### src/rtl/amber_ras.sv
// Return-address stack for the amber front end: predicts RET targets from
// recorded call return PCs, with wrap on overflow and checkpoint/restore for flushes.
module amber_ras #(
    parameter  int ADDR_W = 48,
    parameter  int DEPTH  = 8,
    localparam int PTR_W  = $clog2(DEPTH)
) (
    input  logic              iw_clk,
    input  logic              iw_rst,
    input  logic              iw_push,
    input  logic [ADDR_W-1:0] iw_push_addr,
    input  logic              iw_pop,
    input  logic              iw_ckpt,
    input  logic              iw_restore,
    output logic [ADDR_W-1:0] ow_top,
    output logic              ow_valid,
    output logic [PTR_W:0]    ow_count,
    output logic              ow_overflow,
    output logic              ow_underflow
);

    localparam logic [PTR_W:0]   C_FULL    = (PTR_W+1)'(DEPTH);
    localparam logic [PTR_W:0]   C_CNT_ONE = (PTR_W+1)'(1);
    localparam logic [PTR_W-1:0] C_PTR_ONE = PTR_W'(1);

    logic [ADDR_W-1:0] r_mem [DEPTH];
    logic [PTR_W-1:0]  r_tos;
    logic [PTR_W:0]    r_count;
    logic [PTR_W-1:0]  r_snap_tos;
    logic [PTR_W:0]    r_snap_count;
    logic              r_overflow;
    logic              r_underflow;

    logic [PTR_W-1:0]  w_tos_nxt;
    logic [PTR_W:0]    w_count_nxt;
    logic              w_wr_en;
    logic [PTR_W-1:0]  w_wr_idx;
    logic              w_ovf_nxt;
    logic              w_unf_nxt;
    logic              w_empty;
    logic              w_full;

    assign w_empty = (r_count == '0);
    assign w_full  = (r_count == C_FULL);

    always_comb begin
        w_tos_nxt   = r_tos;
        w_count_nxt = r_count;
        w_wr_en     = 1'b0;
        w_wr_idx    = r_tos;
        w_ovf_nxt   = 1'b0;
        w_unf_nxt   = 1'b0;
        if (iw_restore) begin
            w_tos_nxt   = r_snap_tos;
            w_count_nxt = r_snap_count;
        end else if (iw_push && iw_pop && !w_empty) begin
            // RET followed by tail call: replace the top in place
            w_wr_en = 1'b1;
        end else if (iw_push) begin
            w_tos_nxt = r_tos + C_PTR_ONE;
            w_wr_en   = 1'b1;
            w_wr_idx  = r_tos + C_PTR_ONE;
            if (w_full) begin
                w_ovf_nxt = 1'b1;
            end else begin
                w_count_nxt = r_count + C_CNT_ONE;
            end
        end else if (iw_pop) begin
            if (w_empty) begin
                w_unf_nxt = 1'b1;
            end else begin
                w_tos_nxt   = r_tos - C_PTR_ONE;
                w_count_nxt = r_count - C_CNT_ONE;
            end
        end
    end

    always_ff @(posedge iw_clk or posedge iw_rst) begin
        if (iw_rst) begin
            r_tos        <= '0;
            r_count      <= '0;
            r_snap_tos   <= '0;
            r_snap_count <= '0;
            r_overflow   <= 1'b0;
            r_underflow  <= 1'b0;
        end else begin
            r_tos       <= w_tos_nxt;
            r_count     <= w_count_nxt;
            r_overflow  <= w_ovf_nxt;
            r_underflow <= w_unf_nxt;
            // snapshot captures the state as it stands after this edge's update
            if (iw_ckpt) begin
                r_snap_tos   <= w_tos_nxt;
                r_snap_count <= w_count_nxt;
            end
        end
    end

    always_ff @(posedge iw_clk or posedge iw_rst) begin
        if (iw_rst) begin
            for (int i = 0; i < DEPTH; i++) begin
                r_mem[i] <= '0;
            end
        end else if (w_wr_en) begin
            r_mem[w_wr_idx] <= iw_push_addr;
        end
    end

    assign ow_top       = r_mem[r_tos];
    assign ow_valid     = !w_empty;
    assign ow_count     = r_count;
    assign ow_overflow  = r_overflow;
    assign ow_underflow = r_underflow;

endmodule

### config.mk
export PLATFORM = ihp-sg13g2
export DESIGN_NAME = amber_ras
export DESIGN_NICKNAME = d
export VERILOG_FILES = /design/src/rtl/amber_ras.sv
export SDC_FILE = /design/constraint.sdc
export NUM_CORES = 1
export LEC_CHECK = 0
export BUFFER_PORTS_ARGS = -buffer_cell sg13g2_buf_1
export CAP_MARGIN = 40
export CORE_ASPECT_RATIO = 1.75
export CORE_MARGIN = 17
export CORE_UTILIZATION = 35
export CTS_CLUSTER_DIAMETER = 120
export DETAILED_ROUTE_END_ITERATION = 10
export PLACE_DENSITY = 0.61
export REMOVE_ABC_BUFFERS = 1
export SLEW_MARGIN = 10
export SYNTH_ARGS = -nofsm -noshare
export SYNTH_HDL_FRONTEND = slang
export SYNTH_SLANG_ARGS = --single-unit
### constraint.sdc
create_clock -name iw_clk -period 8.9 [get_ports iw_clk]
set_clock_uncertainty 0.05 [all_clocks]
set_input_delay 1.78 -clock iw_clk [delete_from_list [all_inputs] [get_ports iw_clk]]
set_output_delay 1.78 -clock iw_clk [all_outputs]
set_load 0.01 [all_outputs]
Yosys cells after proc, flatten, opt, wreduce, memory -nomap -nowiden:

Cells that the tools add are included.
W data, S select, Z words.

* add/subtract/negate cells: 4
* multiply operators: 0
* div/mod/pow operators: 0
* magnitude comparators: 3
* equal/unequal tests: 1
* shifts and indexed selects: 0
* multiplexer cells: 32
* bitwise logic cells: 2
* reduce and logical (&&, ||, !) cells: 5

Operators by type and width (count)
* $bwmux W384: 1
* $bmux W48 S3: 1
* $demux W48 S3: 1
* $mux W48: 3
* $mux W3: 8
* $mux W4: 6
* $mux W1: 12
* $ge A4 B4 Y1 const B: 2
* $not A3 Y4: 2
* $add A4 B1 Y4 const B: 1
* $eq A4 B4 Y1 const B: 1
* $logic_not A4 Y1: 1
* $lt A4 B1 Y1 const B: 1
* $sub A4 B1 Y4 const B: 1
* $add A3 B1 Y3 const B: 1
* $logic_and A1 B1 Y1: 3
* $sub A3 B1 Y3 const B: 1
* $logic_not A1 Y1: 1

* flip-flop bits (word level): 400
* bits in latches: 0
* RAM bits: 0
* memory bits (read-only): 0
* input port bits: 54
* output and inout port bits: 55
* word-level logic and storage cells: 61
* memories kept: 0

Depth between registers and ports, before layout:

Gate-level depths: netlist of run 1.

* word-level depth: 11
* mapped depth: 11

Worst setup path before layout of run 1:

OpenSTA, ideal clock, no wires.

* kind: register -> output
* from: reg r_tos[1]
* to: out ow_top[31]
* arrival: 1.071 ns
* required time: 7.070 ns
* path slack: 5.999 ns
* stages on the path, launching flop included: 5
* path buffers: 2
* cell sequence: dfrbpq_1 > buf_2 > buf_1 > mux4_1 > mux2_1

* cells in the longest elaborated chain, start to end: 4

Ends and longest elaborated chain
* start, declared: RTL line 27 `logic [PTR_W-1:0] r_tos;`
* start signal, assigned: RTL line 87 `r_tos <= w_tos_nxt;`
* $not A3 Y4 (implied by the code): RTL line 109 `assign ow_top = r_mem[r_tos];`
* $bmux W48 S3: RTL line 109
* $mux W48 (implied by the code) (2 in a row): RTL line 109
* end, declared: RTL line 15 `output logic [ADDR_W-1:0] ow_top,`

Every way passes these cells. The select of a mux whose other input is x is not followed.

Final worst setup path of run 1:

* from: reg r_tos[1]
* to: out ow_top[11]

The elaborated chain is that of the path after synthesis.

==> impl_metrics.xml, run 1 <==
<?xml version="1.0" encoding="UTF-8"?>
<metrics>
  <group name="routing">
    <metric name="drt-wirelength-per-cell" unit="µm">44.47</metric>
    <metric name="route.metal4.wl" unit="µm">637</metric>
    <metric name="drt_pre_antenna_iters" unit="">4</metric>
    <metric name="dr.first_iter.drc_count" unit="">429</metric>
    <metric name="finalWirelength" unit="µm">62080</metric>
    <metric name="antenna_violating_nets_post_route" unit="">0</metric>
    <metric name="wirelength_metal2" unit="µm">33530</metric>
    <metric name="routed-via-count" unit="">10480</metric>
    <metric name="wl_metal3" unit="µm">27910</metric>
    <metric name="drt_drc_violations_left" unit="">0</metric>
    <metric name="routed_via_density" unit="">7.504</metric>
  </group>
  <group name="power">
    <metric name="power.static_leakage" unit="µW">4.056</metric>
    <metric name="vdd.ir_drop.worst" unit="mV">2.245</metric>
    <metric name="power_per_cell_area" unit="nW/µm²">196.4</metric>
  </group>
  <group name="global_route">
    <metric name="grt-ovfl-total" unit="">0</metric>
    <metric name="wire_length_of_the_first_global_routing_pass" unit="µm">93510</metric>
    <metric name="groute.usage.overall" unit="%">6.651</metric>
    <metric name="via_count_of_the_first_global_routing_pass" unit="">11800</metric>
    <metric name="number_of_antenna_violations_at_the_first_check_in_global_routing" unit="">0</metric>
    <metric name="grt_max_degree" unit="">9</metric>
  </group>
  <group name="clock_tree">
    <metric name="cts_repair_resize_count" unit="">0</metric>
    <metric name="clock_tree_from_tritoncts" unit="">built</metric>
    <metric name="clk_pin_slew_worst_paths" unit="ns">0.02</metric>
    <metric name="worst_skew_pair.late_latency" unit="ns">0.29</metric>
    <metric name="clockRootBuffer" unit="">sg13g2_buf_16</metric>
    <metric name="cts_made_buffers" unit="">59</metric>
    <metric name="post_cts_hold_buffer_count" unit="">0</metric>
    <metric name="cts.repair_timing.setup_buffer_count" unit="">0</metric>
    <metric name="clock_sinks" unit="">400</metric>
    <metric name="max-clock-path-buffers" unit="">3</metric>
    <metric name="cts_max_level" unit="">3</metric>
  </group>
  <group name="layout">
    <metric name="multi_input_area" unit="µm²">12720</metric>
    <metric name="areaGrowthSynthToFinish" unit="%">8.612</metric>
    <metric name="num_antenna_cells" unit="">0</metric>
    <metric name="post-route-cell-area" unit="µm²">37370</metric>
    <metric name="layout_common_cells" unit="">sg13g2_mux2_1 (442), sg13g2_dfrbpq_1 (400), sg13g2_buf_1 (281)</metric>
    <metric name="seqCellArea" unit="µm²">19600</metric>
    <metric name="num-fill-cells" unit="">5624</metric>
    <metric name="layout_cell_share_with_drive_strength_beyond_1" unit="%">5.086</metric>
    <metric name="fin_nets" unit="">1446</metric>
    <metric name="most_common_library_cell_in_the_layout_ignoring_fill_and_taps" unit="">sg13g2_mux2_1</metric>
  </group>
  <group name="timing">
    <metric name="timing.final.crit_share" unit="%">46.34</metric>
    <metric name="final.setup.tns" unit="ns">0</metric>
    <metric name="timing_hold_violations_final" unit="">0</metric>
    <metric name="drv_fanout" unit="">0</metric>
    <metric name="final-setup-viol-count" unit="">0</metric>
    <metric name="tightestPinTransition" unit="ns">0.4574</metric>
    <metric name="maxSlewViolCount" unit="">0</metric>
    <metric name="rsz0062_at_grt" unit="">no</metric>
    <metric name="maxSlewHeadroom" unit="%">81.76</metric>
    <metric name="layout_min_cycle_time" unit="ns">4.124</metric>
    <metric name="max_freq" unit="GHz">0.2425</metric>
  </group>
  <group name="setup_path">
    <metric name="r2r_end" unit="">r_mem[186]</metric>
    <metric name="worstSetupStartpointType" unit="">flip-flop</metric>
    <metric name="cp-end-kind" unit="">output port</metric>
    <metric name="critical_path_required" unit="ns">7.07</metric>
    <metric name="slowest_stage" unit="">sg13g2_buf_1</metric>
    <metric name="critical_path.cell_chain" unit="">buf_1 &gt; buf_1 &gt; buf_1 &gt; buf_1 &gt; mux4_1 &gt; mux2_1 &gt; buf_1</metric>
    <metric name="critical_path_arrival" unit="ns">2.29</metric>
    <metric name="setup.reg_to_reg.worst_slack" unit="ns">6.07</metric>
    <metric name="critical_path.n_buffers_inverters" unit="">5</metric>
    <metric name="crit_type" unit="">reg -&gt; out</metric>
    <metric name="critical_path.startpoint" unit="">r_tos[1]</metric>
    <metric name="r2r_cells" unit="">10</metric>
    <metric name="path_common_cell" unit="">sg13g2_buf_1</metric>
    <metric name="maximum_net_fanout_on_the_critical_path" unit="">7</metric>
    <metric name="timing.rr.start" unit="">r_tos[1]</metric>
    <metric name="cpLargestDelayFamily" unit="">buffers and inverters</metric>
    <metric name="cp_slowest_stage_delay" unit="ns">0.35</metric>
  </group>
  <group name="flow_run">
    <metric name="timing.max_cap.violations" unit="">0</metric>
  </group>
  <group name="placed_design">
    <metric name="total_cell_area_at_the_placement_stage" unit="µm²">34420</metric>
    <metric name="hpwl_dp" unit="µm">45170</metric>
    <metric name="gp_congestion" unit="">0.4781</metric>
    <metric name="placement.io_buffers" unit="">108</metric>
  </group>
  <group name="min_path">
    <metric name="worst_hold_path.endpoint" unit="">r_snap_count[1]</metric>
    <metric name="min_delay_path_depth" unit="">2</metric>
    <metric name="min_path_type" unit="">reg -&gt; reg</metric>
    <metric name="hold_start" unit="">r_snap_count[1]</metric>
  </group>
  <group name="synthesis">
    <metric name="synth_cell_types" unit="">30</metric>
    <metric name="ys.warnings.count" unit="">1</metric>
    <metric name="syn_area" unit="µm²">34400</metric>
    <metric name="syn_area_per_cell" unit="µm²">28.79</metric>
    <metric name="post_synth_inst_count" unit="">1195</metric>
    <metric name="yosysSeqAreaShare" unit="%">56.96</metric>
    <metric name="ys_seq_elements" unit="">400</metric>
  </group>
  <group name="floorplan">
    <metric name="initial_core_util" unit="%">35.29</metric>
    <metric name="io_pins" unit="">109</metric>
    <metric name="die-width" unit="µm">271.0</metric>
    <metric name="floorplan.die.height" unit="µm">448.8</metric>
    <metric name="placement_rows" unit="">109</metric>
    <metric name="core_region_area" unit="µm²">97500</metric>
    <metric name="design.die.area" unit="µm²">121600</metric>
    <metric name="num_tap_cells" unit="">0</metric>
  </group>
  <group name="outcome">
    <metric name="status" unit="">finished clean</metric>
  </group>
</metrics>
synth_stat cells:
cell type,count,area (µm²)
sg13g2_o21ai_1,5,45.36
sg13g2_buf_2,30,272.2
sg13g2_inv_8,1,18.14
sg13g2_or4_1,6,87.09
sg13g2_buf_16,9,408.2
sg13g2_nand4_1,6,65.32
sg13g2_nand2_1,7,50.80
sg13g2_buf_1,63,457.2
sg13g2_a21oi_1,4,36.29
sg13g2_a221oi_1,4,58.06
sg13g2_nor4_2,2,43.55
sg13g2_nand3b_1,3,38.10
sg13g2_xnor2_1,1,14.52
sg13g2_buf_8,29,684.0
sg13g2_and2_1,6,54.43
sg13g2_mux2_1,442,8020
sg13g2_buf_4,14,203.2
sg13g2_or3_1,3,38.10
sg13g2_nor2_2,2,21.77
sg13g2_mux4_1,96,3658
sg13g2_nor4_1,7,76.20
sg13g2_nand2b_1,9,81.65
sg13g2_a21oi_2,1,14.52
sg13g2_dfrbpq_1,400,19600
sg13g2_a22oi_1,6,65.09
sg13g2_nor2b_1,3,27.22
sg13g2_nor3_1,5,45.36
sg13g2_nor2_1,13,94.35
sg13g2_inv_1,9,48.99
sg13g2_nand3_1,9,81.65
metal layers:
layer | GRT usage [%] | up-vias | share of wire [%]
Metal1 | - | 5220 | -
Metal2 | 16.45 | 5146 | 54
Metal3 | 10.63 | 110 | 45
Metal4 | 0.02763 | 0 | 1.0
Metal5 | 0 | - | 0
cells by family after synthesis:
group | count (synthesis) | synth area share (%)
flip-flops | 400 | 56.96
XOR/XNOR | 1 | 0.04219
AO/OA/AOI/OAI | 20 | 0.6375
multiplexers | 538 | 33.94
AND/OR/NAND/NOR | 81 | 2.342
buffers and inverters | 155 | 6.081
tightest hold or removal path: cells and delay by family, from the launching register on:
| kind | cells | cell delay, ns |
|---|---|---|
| flops | 1 | 0.17 |
| simple gates | 1 | 0.04 |
| compound gates | 1 | 0.04 |
area by class of cell:
cell class,count,share of cell area [%]
inverters,10,0.1797
clock buffers,65,7.890
multi-input cells,640,34.03
repair buffers,281,5.458
flip-flops and latches,400,52.44
worst max path at each step:
stage                             end  cells past startpoint
after floorplan           ow_count[0]                      1
after global placement     ow_top[24]                      7
after detailed placement   r_mem[107]                      9
after CTS                  ow_top[24]                      7
after global routing       ow_top[24]                      7
final                      ow_top[11]                      7
power breakdown:
| group | switching (µW) | total [µW] | internal (µW) |
|---|---|---|---|
| Sequential | 300 | 3910 | 3610 |
| Combinational | 697 | 1820 | 1120 |
| Clock | 541 | 1600 | 1060 |
registers in the layout, summed over array words and instances, names as in the netlist:
name	cells
r_mem	384
ow_count	4
r_snap_count	4
r_snap_tos	3
r_tos	3
ow_overflow	1
ow_underflow	1
through the flow:
stage	utilization [%]	std cells	worst slack [ns]	power, µW	hold WS (ns)
global placement	35.30	1331	5.008	5762	0.2264
global route	38.33	1396	4.566	7636	0.2664
CTS	38.33	1396	4.678	7393	0.2365
finish	38.33	1396	4.776	7339	0.2340
floorplan	-	1050	0.1339	5557	0.2126
detailed placement	35.30	1331	4.925	5781	0.2289
(Power assumes the default switching activity.)
==> run 2: changes to the inputs <==
Clock period 8.9 ns to 3.5 ns, I/O delays scaled along.
==> impl_metrics.xml, run 2 (synthesis gave the netlist of run 1 again) <==
<?xml version="1.0" encoding="UTF-8"?>
<metrics>
  <group name="outcome">
    <metric name="status" unit="">finished clean</metric>
  </group>
  <group name="layout">
    <metric name="layout_common_cells" unit="">sg13g2_mux2_1 (442), sg13g2_dfrbpq_1 (400), sg13g2_buf_1 (255)</metric>
    <metric name="max_flop_register" unit="">r_mem</metric>
    <metric name="most_common_library_cell_in_the_layout_ignoring_fill_and_taps" unit="">sg13g2_mux2_1</metric>
    <metric name="multi_input_area" unit="µm²">12720</metric>
    <metric name="areaGrowthSynthToFinish" unit="%">8.818</metric>
    <metric name="num-fill-cells" unit="">5646</metric>
    <metric name="seqCellArea" unit="µm²">19600</metric>
    <metric name="num_antenna_cells" unit="">0</metric>
    <metric name="fin_nets" unit="">1448</metric>
    <metric name="finish.utilization" unit="%">38.40</metric>
    <metric name="layout_cell_share_with_drive_strength_beyond_1" unit="%">7.082</metric>
    <metric name="largest_register_ffs" unit="">384</metric>
  </group>
  <group name="floorplan">
    <metric name="floorplan.die.height" unit="µm">448.8</metric>
    <metric name="placement_rows" unit="">109</metric>
    <metric name="die-width" unit="µm">271.0</metric>
    <metric name="design.die.area" unit="µm²">121600</metric>
    <metric name="initial_core_util" unit="%">35.29</metric>
    <metric name="num_tap_cells" unit="">0</metric>
    <metric name="io_pins" unit="">109</metric>
    <metric name="core_region_area" unit="µm²">97500</metric>
  </group>
  <group name="timing">
    <metric name="maxSlewViolCount" unit="">0</metric>
    <metric name="rsz0062_at_grt" unit="">no</metric>
    <metric name="max_freq" unit="GHz">0.3780</metric>
    <metric name="timing.final.crit_share" unit="%">75.58</metric>
    <metric name="layout_min_cycle_time" unit="ns">2.645</metric>
    <metric name="tightestPinTransition" unit="ns">0.4663</metric>
    <metric name="final-setup-viol-count" unit="">0</metric>
    <metric name="timing_hold_violations_final" unit="">0</metric>
    <metric name="drv_fanout" unit="">0</metric>
    <metric name="maxSlewHeadroom" unit="%">81.40</metric>
  </group>
  <group name="power">
    <metric name="power_per_cell_area" unit="nW/µm²">497.8</metric>
    <metric name="vdd.ir_drop.worst" unit="mV">6.075</metric>
    <metric name="fin_total_pwr" unit="µW">18640</metric>
    <metric name="power.static_leakage" unit="µW">4.044</metric>
  </group>
  <group name="global_route">
    <metric name="wire_length_of_the_first_global_routing_pass" unit="µm">93590</metric>
    <metric name="grt-ovfl-total" unit="">0</metric>
    <metric name="number_of_antenna_violations_at_the_first_check_in_global_routing" unit="">0</metric>
    <metric name="grt_max_degree" unit="">9</metric>
    <metric name="groute.usage.overall" unit="%">6.678</metric>
    <metric name="via_count_of_the_first_global_routing_pass" unit="">11710</metric>
  </group>
  <group name="clock_tree">
    <metric name="worst_skew_pair.late_latency" unit="ns">0.29</metric>
    <metric name="max-clock-path-buffers" unit="">3</metric>
    <metric name="cts.repair_timing.setup_buffer_count" unit="">0</metric>
    <metric name="clock_tree_from_tritoncts" unit="">built</metric>
    <metric name="cts_max_level" unit="">3</metric>
    <metric name="post_cts_hold_buffer_count" unit="">0</metric>
    <metric name="clockRootBuffer" unit="">sg13g2_buf_16</metric>
    <metric name="clock_sinks" unit="">400</metric>
    <metric name="clk_pin_slew_worst_paths" unit="ns">0.02</metric>
    <metric name="cts_repair_resize_count" unit="">0</metric>
    <metric name="cts_made_buffers" unit="">59</metric>
  </group>
  <group name="placed_design">
    <metric name="hpwl_dp" unit="µm">45040</metric>
    <metric name="placement.io_buffers" unit="">108</metric>
    <metric name="gp_congestion" unit="">0.4730</metric>
  </group>
  <group name="routing">
    <metric name="routed-via-count" unit="">10380</metric>
    <metric name="dr.first_iter.drc_count" unit="">555</metric>
    <metric name="drt_drc_violations_left" unit="">0</metric>
    <metric name="routed_via_density" unit="">7.425</metric>
    <metric name="drt_pre_antenna_iters" unit="">4</metric>
    <metric name="drt-wirelength-per-cell" unit="µm">44.48</metric>
    <metric name="antenna_violating_nets_post_route" unit="">0</metric>
    <metric name="finalWirelength" unit="µm">62180</metric>
  </group>
  <group name="setup_path">
    <metric name="critical_path.cell_chain" unit="">buf_2 &gt; buf_1 &gt; buf_2 &gt; mux4_1 &gt; mux2_1 &gt; buf_1</metric>
    <metric name="cp-end-kind" unit="">output port</metric>
    <metric name="maximum_net_fanout_on_the_critical_path" unit="">8</metric>
    <metric name="critical_path_arrival" unit="ns">1.90</metric>
    <metric name="critical_path_required" unit="ns">2.75</metric>
    <metric name="critical_path.n_buffers_inverters" unit="">4</metric>
    <metric name="slowest_stage" unit="">sg13g2_dfrbpq_1</metric>
    <metric name="crit_type" unit="">reg -&gt; out</metric>
    <metric name="cp_slowest_stage_delay" unit="ns">0.32</metric>
    <metric name="worstSetupStartpointType" unit="">flip-flop</metric>
    <metric name="cpLargestDelayFamily" unit="">buffers and inverters</metric>
  </group>
  <group name="min_path">
    <metric name="min_path_type" unit="">reg -&gt; reg</metric>
  </group>
  <group name="flow_run">
    <metric name="timing.max_cap.violations" unit="">0</metric>
  </group>
</metrics>
==> run 2: stage by stage <==
stage / instances / area (µm²) / hold slack, ns / setup WS (ns) / TNS [ns]
after floorplan: 1050 / 32380 / 0.2126 / -4.186 / -2053.84
final: 1398 / 37440 / 0.2404 / 0.8547 / 0
after CTS: 1398 / 37440 / 0.2421 / 0.7362 / 0
after detailed placement: 1333 / 34490 / 0.2346 / 0.8750 / 0
after global placement: 1333 / 34490 / 0.2269 / 0.9428 / 0
after global routing: 1398 / 37440 / 0.2640 / 0.6365 / 0
==> run 2: area by class of cell <==
type	count	area share [%]
Clock buffer	65	7.875
Inverter	10	0.1793
Multi-Input combinational cell	640	33.97
Sequential cell	400	52.34
Timing Repair Buffer	283	5.636
==> run 2: where the power goes <==
group	switching [µW]	internal [µW]
clock network	1380	2700
registers	761	9190
logic	1730	2870
==> run 2: tightest hold or removal path: stages, from the launching register on <==
cell             delay (ns)
sg13g2_dfrbpq_1        0.18
sg13g2_nand2_1         0.04
sg13g2_o21ai_1         0.04
==> run 2: final timing paths <==
path / cells past startpoint / slack [ns] / to / from
min reg2reg: 2 / 0.24 / r_snap_count[1] / r_snap_count[1]
min in group asynchronous: 3 / 0.89 / r_mem[377] / iw_rst
max reg2reg: 7 / 1.21 / r_mem[227] / r_tos[0]
max: 6 / 0.85 / ow_top[13] / r_tos[0]
min: 2 / 0.24 / r_snap_count[1] / r_snap_count[1]
max in group asynchronous: 6 / 1.68 / r_mem[49] / iw_rst
==> run 2: per-layer routing <==
metal	GRT usage, %	vias up	wire (µm)
Metal5	0	-	0
Metal4	0	0	363
Metal3	10.54	71	27310
Metal2	16.70	5093	34510
Metal1	-	5216	-
==> run 3: changes to the inputs <==
Settings changed: ABC_AREA from default to 1.
Clock period 3.5 ns to 2.3 ns, I/O delays scaled along.
==> impl_metrics.xml, run 3 <==
<?xml version="1.0" encoding="UTF-8"?>
<metrics>
  <group name="timing">
    <metric name="maxSlewViolCount" unit="">0</metric>
    <metric name="rsz0062_at_grt" unit="">no</metric>
    <metric name="tightestPinTransition" unit="ns">0.4936</metric>
    <metric name="layout_min_cycle_time" unit="ns">2.121</metric>
    <metric name="timing.final.crit_share" unit="%">92.24</metric>
    <metric name="layout_setup_ws" unit="ns">0.1786</metric>
    <metric name="maxSlewHeadroom" unit="%">80.31</metric>
    <metric name="timing_hold_violations_final" unit="">0</metric>
    <metric name="final-setup-viol-count" unit="">0</metric>
    <metric name="drv_fanout" unit="">0</metric>
    <metric name="max_freq" unit="GHz">0.4714</metric>
  </group>
  <group name="synthesis">
    <metric name="synth_top_cell_area_share" unit="%">54.59</metric>
    <metric name="synth_cell_types" unit="">26</metric>
    <metric name="synth_area_leader_cell" unit="">sg13g2_dfrbpq_1</metric>
    <metric name="synth.top_cells.by_count" unit="">sg13g2_nand2_1 (448), sg13g2_dfrbpq_1 (400), sg13g2_nor2_1 (396)</metric>
    <metric name="synth_flop_cell" unit="">sg13g2_dfrbpq_1</metric>
    <metric name="post_synth_inst_count" unit="">2234</metric>
    <metric name="ys.warnings.count" unit="">1</metric>
    <metric name="post-synth-top-count-cell" unit="">sg13g2_nand2_1</metric>
    <metric name="syn_area" unit="µm²">35900</metric>
    <metric name="synth_area_leaders" unit="">sg13g2_dfrbpq_1 (55%), sg13g2_nand2_1 (9.1%), sg13g2_nor2_1 (8.0%)</metric>
    <metric name="yosysSeqAreaShare" unit="%">54.59</metric>
    <metric name="ys_seq_elements" unit="">400</metric>
    <metric name="syn_area_per_cell" unit="µm²">16.07</metric>
  </group>
  <group name="routing">
    <metric name="antenna_violating_nets_post_route" unit="">0</metric>
    <metric name="wirelength_metal2" unit="µm">47450</metric>
    <metric name="routed_via_density" unit="">6.917</metric>
    <metric name="finalWirelength" unit="µm">88050</metric>
    <metric name="route.metal4.wl" unit="µm">4803</metric>
    <metric name="routed-via-count" unit="">17670</metric>
    <metric name="wl_metal3" unit="µm">35790</metric>
    <metric name="drt_pre_antenna_iters" unit="">5</metric>
    <metric name="drt-wirelength-per-cell" unit="µm">34.46</metric>
    <metric name="dr.first_iter.drc_count" unit="">1272</metric>
    <metric name="drt_drc_violations_left" unit="">0</metric>
  </group>
  <group name="layout">
    <metric name="seqCellArea" unit="µm²">19600</metric>
    <metric name="multi_input_area" unit="µm²">13530</metric>
    <metric name="fin_nets" unit="">2605</metric>
    <metric name="layout_common_cells" unit="">sg13g2_nand2_1 (447), sg13g2_dfrbpq_1 (398), sg13g2_nor2_1 (396)</metric>
    <metric name="layout_cell_share_with_drive_strength_beyond_1" unit="%">8.180</metric>
    <metric name="largest_register_ffs" unit="">384</metric>
    <metric name="num_antenna_cells" unit="">0</metric>
    <metric name="max_flop_register" unit="">r_mem</metric>
    <metric name="finish.utilization" unit="%">39.94</metric>
    <metric name="final_cells" unit="">2555</metric>
    <metric name="num-fill-cells" unit="">6359</metric>
    <metric name="most_common_library_cell_in_the_layout_ignoring_fill_and_taps" unit="">sg13g2_nand2_1</metric>
    <metric name="areaGrowthSynthToFinish" unit="%">12.70</metric>
  </group>
  <group name="floorplan">
    <metric name="floorplan.die.height" unit="µm">457.7</metric>
    <metric name="initial_core_util" unit="%">35.44</metric>
    <metric name="io_pins" unit="">109</metric>
    <metric name="core_region_area" unit="µm²">101300</metric>
    <metric name="placement_rows" unit="">111</metric>
    <metric name="design.die.area" unit="µm²">126400</metric>
    <metric name="num_tap_cells" unit="">0</metric>
    <metric name="die-width" unit="µm">276.1</metric>
  </group>
  <group name="setup_path">
    <metric name="path_common_cell" unit="">sg13g2_buf_1</metric>
    <metric name="timing.rr.start" unit="">ow_count[0]</metric>
    <metric name="setup.reg_to_reg.worst_slack" unit="ns">0.30</metric>
    <metric name="slowest_stage" unit="">sg13g2_dfrbpq_2</metric>
    <metric name="maximum_net_fanout_on_the_critical_path" unit="">8</metric>
    <metric name="r2r_cells" unit="">12</metric>
    <metric name="critical_path_arrival" unit="ns">1.61</metric>
    <metric name="cp_slowest_stage_delay" unit="ns">0.23</metric>
    <metric name="worstSetupStartpointType" unit="">flip-flop</metric>
    <metric name="r2r_end" unit="">r_mem[170]</metric>
    <metric name="critical_path.cell_chain" unit="">nor2_1 &gt; buf_8 &gt; buf_1 &gt; buf_2 &gt; a221oi_1 &gt; a22oi_1 &gt; buf_1</metric>
    <metric name="crit_type" unit="">reg -&gt; out</metric>
    <metric name="critical_path_required" unit="ns">1.79</metric>
    <metric name="cp-end-kind" unit="">output port</metric>
  </group>
  <group name="global_route">
    <metric name="number_of_antenna_violations_at_the_first_check_in_global_routing" unit="">1</metric>
    <metric name="groute.usage.overall" unit="%">9.069</metric>
    <metric name="wire_length_of_the_first_global_routing_pass" unit="µm">132800</metric>
    <metric name="grt-ovfl-total" unit="">0</metric>
    <metric name="grt_max_degree" unit="">9</metric>
    <metric name="via_count_of_the_first_global_routing_pass" unit="">17530</metric>
  </group>
  <group name="placed_design">
    <metric name="pre_cts_slack" unit="ns">0.1863</metric>
    <metric name="dp.cells" unit="">2490</metric>
    <metric name="gp_congestion" unit="">0.4859</metric>
    <metric name="hpwl_dp" unit="µm">66970</metric>
    <metric name="placement.io_buffers" unit="">108</metric>
  </group>
  <group name="min_path">
    <metric name="hold_start" unit="">r_mem[253]</metric>
    <metric name="worst_hold_path.endpoint" unit="">r_mem[253]</metric>
    <metric name="min_delay_path_depth" unit="">2</metric>
    <metric name="min_path_type" unit="">reg -&gt; reg</metric>
  </group>
  <group name="power">
    <metric name="power.share.clock" unit="%">22.5</metric>
    <metric name="power_per_cell_area" unit="nW/µm²">686.3</metric>
    <metric name="intPower" unit="µW">20470</metric>
    <metric name="vdd.ir_drop.worst" unit="mV">14.06</metric>
    <metric name="power.static_leakage" unit="µW">4.012</metric>
    <metric name="power.share.combinational" unit="%">22.9</metric>
    <metric name="sw_frac_of_total" unit="%">26.26</metric>
    <metric name="power.net_switching" unit="µW">7292</metric>
    <metric name="p_seq_share" unit="%">54.6</metric>
  </group>
  <group name="clock_tree">
    <metric name="clock_tree_from_tritoncts" unit="">built</metric>
    <metric name="cts.repair_timing.setup_buffer_count" unit="">0</metric>
    <metric name="clk_pin_slew_worst_paths" unit="ns">0.03</metric>
    <metric name="worst_skew_pair.late_latency" unit="ns">0.29</metric>
    <metric name="cts_max_level" unit="">3</metric>
    <metric name="max-clock-path-buffers" unit="">3</metric>
    <metric name="clock_sinks" unit="">400</metric>
    <metric name="cts_made_buffers" unit="">59</metric>
    <metric name="clockRootBuffer" unit="">sg13g2_buf_16</metric>
  </group>
  <group name="flow_run">
    <metric name="timing.max_cap.violations" unit="">0</metric>
  </group>
  <group name="outcome">
    <metric name="status" unit="">finished clean</metric>
  </group>
</metrics>
==> run 3: critical path, delay by kind of cell (launching register included) <==
family / cells / cell delay, ns
AO/OA/AOI/OAI: 2 / 0.29
buffers and inverters: 4 / 0.65
flip-flops: 1 / 0.23
AND/OR/NAND/NOR: 1 / 0.16
==> run 3: how the worst max path moves through the flow <==
stage / start / endpoint / cells after the start / slack [ns]
finish: r_tos[0] / ow_top[25] / 7 / 0.18
global route: r_tos[0] / ow_top[25] / 7 / 0.02
CTS: r_tos[0] / ow_top[32] / 8 / 0.02
detailed placement: iw_push / r_mem[337] / 12 / 0.19
global placement: r_tos[0] / ow_top[26] / 7 / 0.26
floorplan: iw_rst / ow_count[0] / 1 / -5.15
==> run 3: per-layer routing <==
metal	vias to the layer above	part of all wire, %	track usage (%)
Metal3	676	41	12.83
Metal2	8489	54	24.45
Metal4	0	5.5	0.2234
Metal5	-	0	0
Metal1	8509	-	-
==> run 3: final cells by class <==
class	instances	area share (%)
Clock buffer	65	7.287
Multi-Input combinational cell	1577	33.44
Inverter	18	0.2870
Sequential cell	400	48.44
Timing Repair Buffer	495	10.55
==> run 3: cell families after synthesis <==
group	synth area share [%]
and+or+nand+nor	29.48
xor gates and xnor gates	0.08087
buffers and inverters	7.743
AOI/OAI and AO/OA	8.106
DFF	54.59
==> run 3: power groups by stage <==
stage / Clock [µW] / Sequential [µW] / Combinational (µW)
final: 6240 / 15200 / 6360
after global routing: 6500 / 15400 / 7170
after CTS: 6250 / 15200 / 6400
after detailed placement: 0 / 15200 / 6370
after global placement: 0 / 15100 / 6230
after floorplan: 0 / 15100 / 3590
==> run 3: per-stage QoR <==
step                      setup TNS [ns]  hold WS (ns)  total power [µW]  instance area [µm²]
after detailed placement               0        0.2270             21580                37480
final                                  0        0.2341             27770                40460
after CTS                              0        0.2345             27810                40440
after global routing                   0        0.2452             29060                40460
after global placement                 0        0.2245             21370                37480
after floorplan                 -2899.53        0.2135             18700                33230
==> run 3: what timing repair did <==
action	in CTS	in global routing
gates resized for setup	3	10
hold buffers	0	0
setup endpoints to repair	17	36
pin swaps	1	2
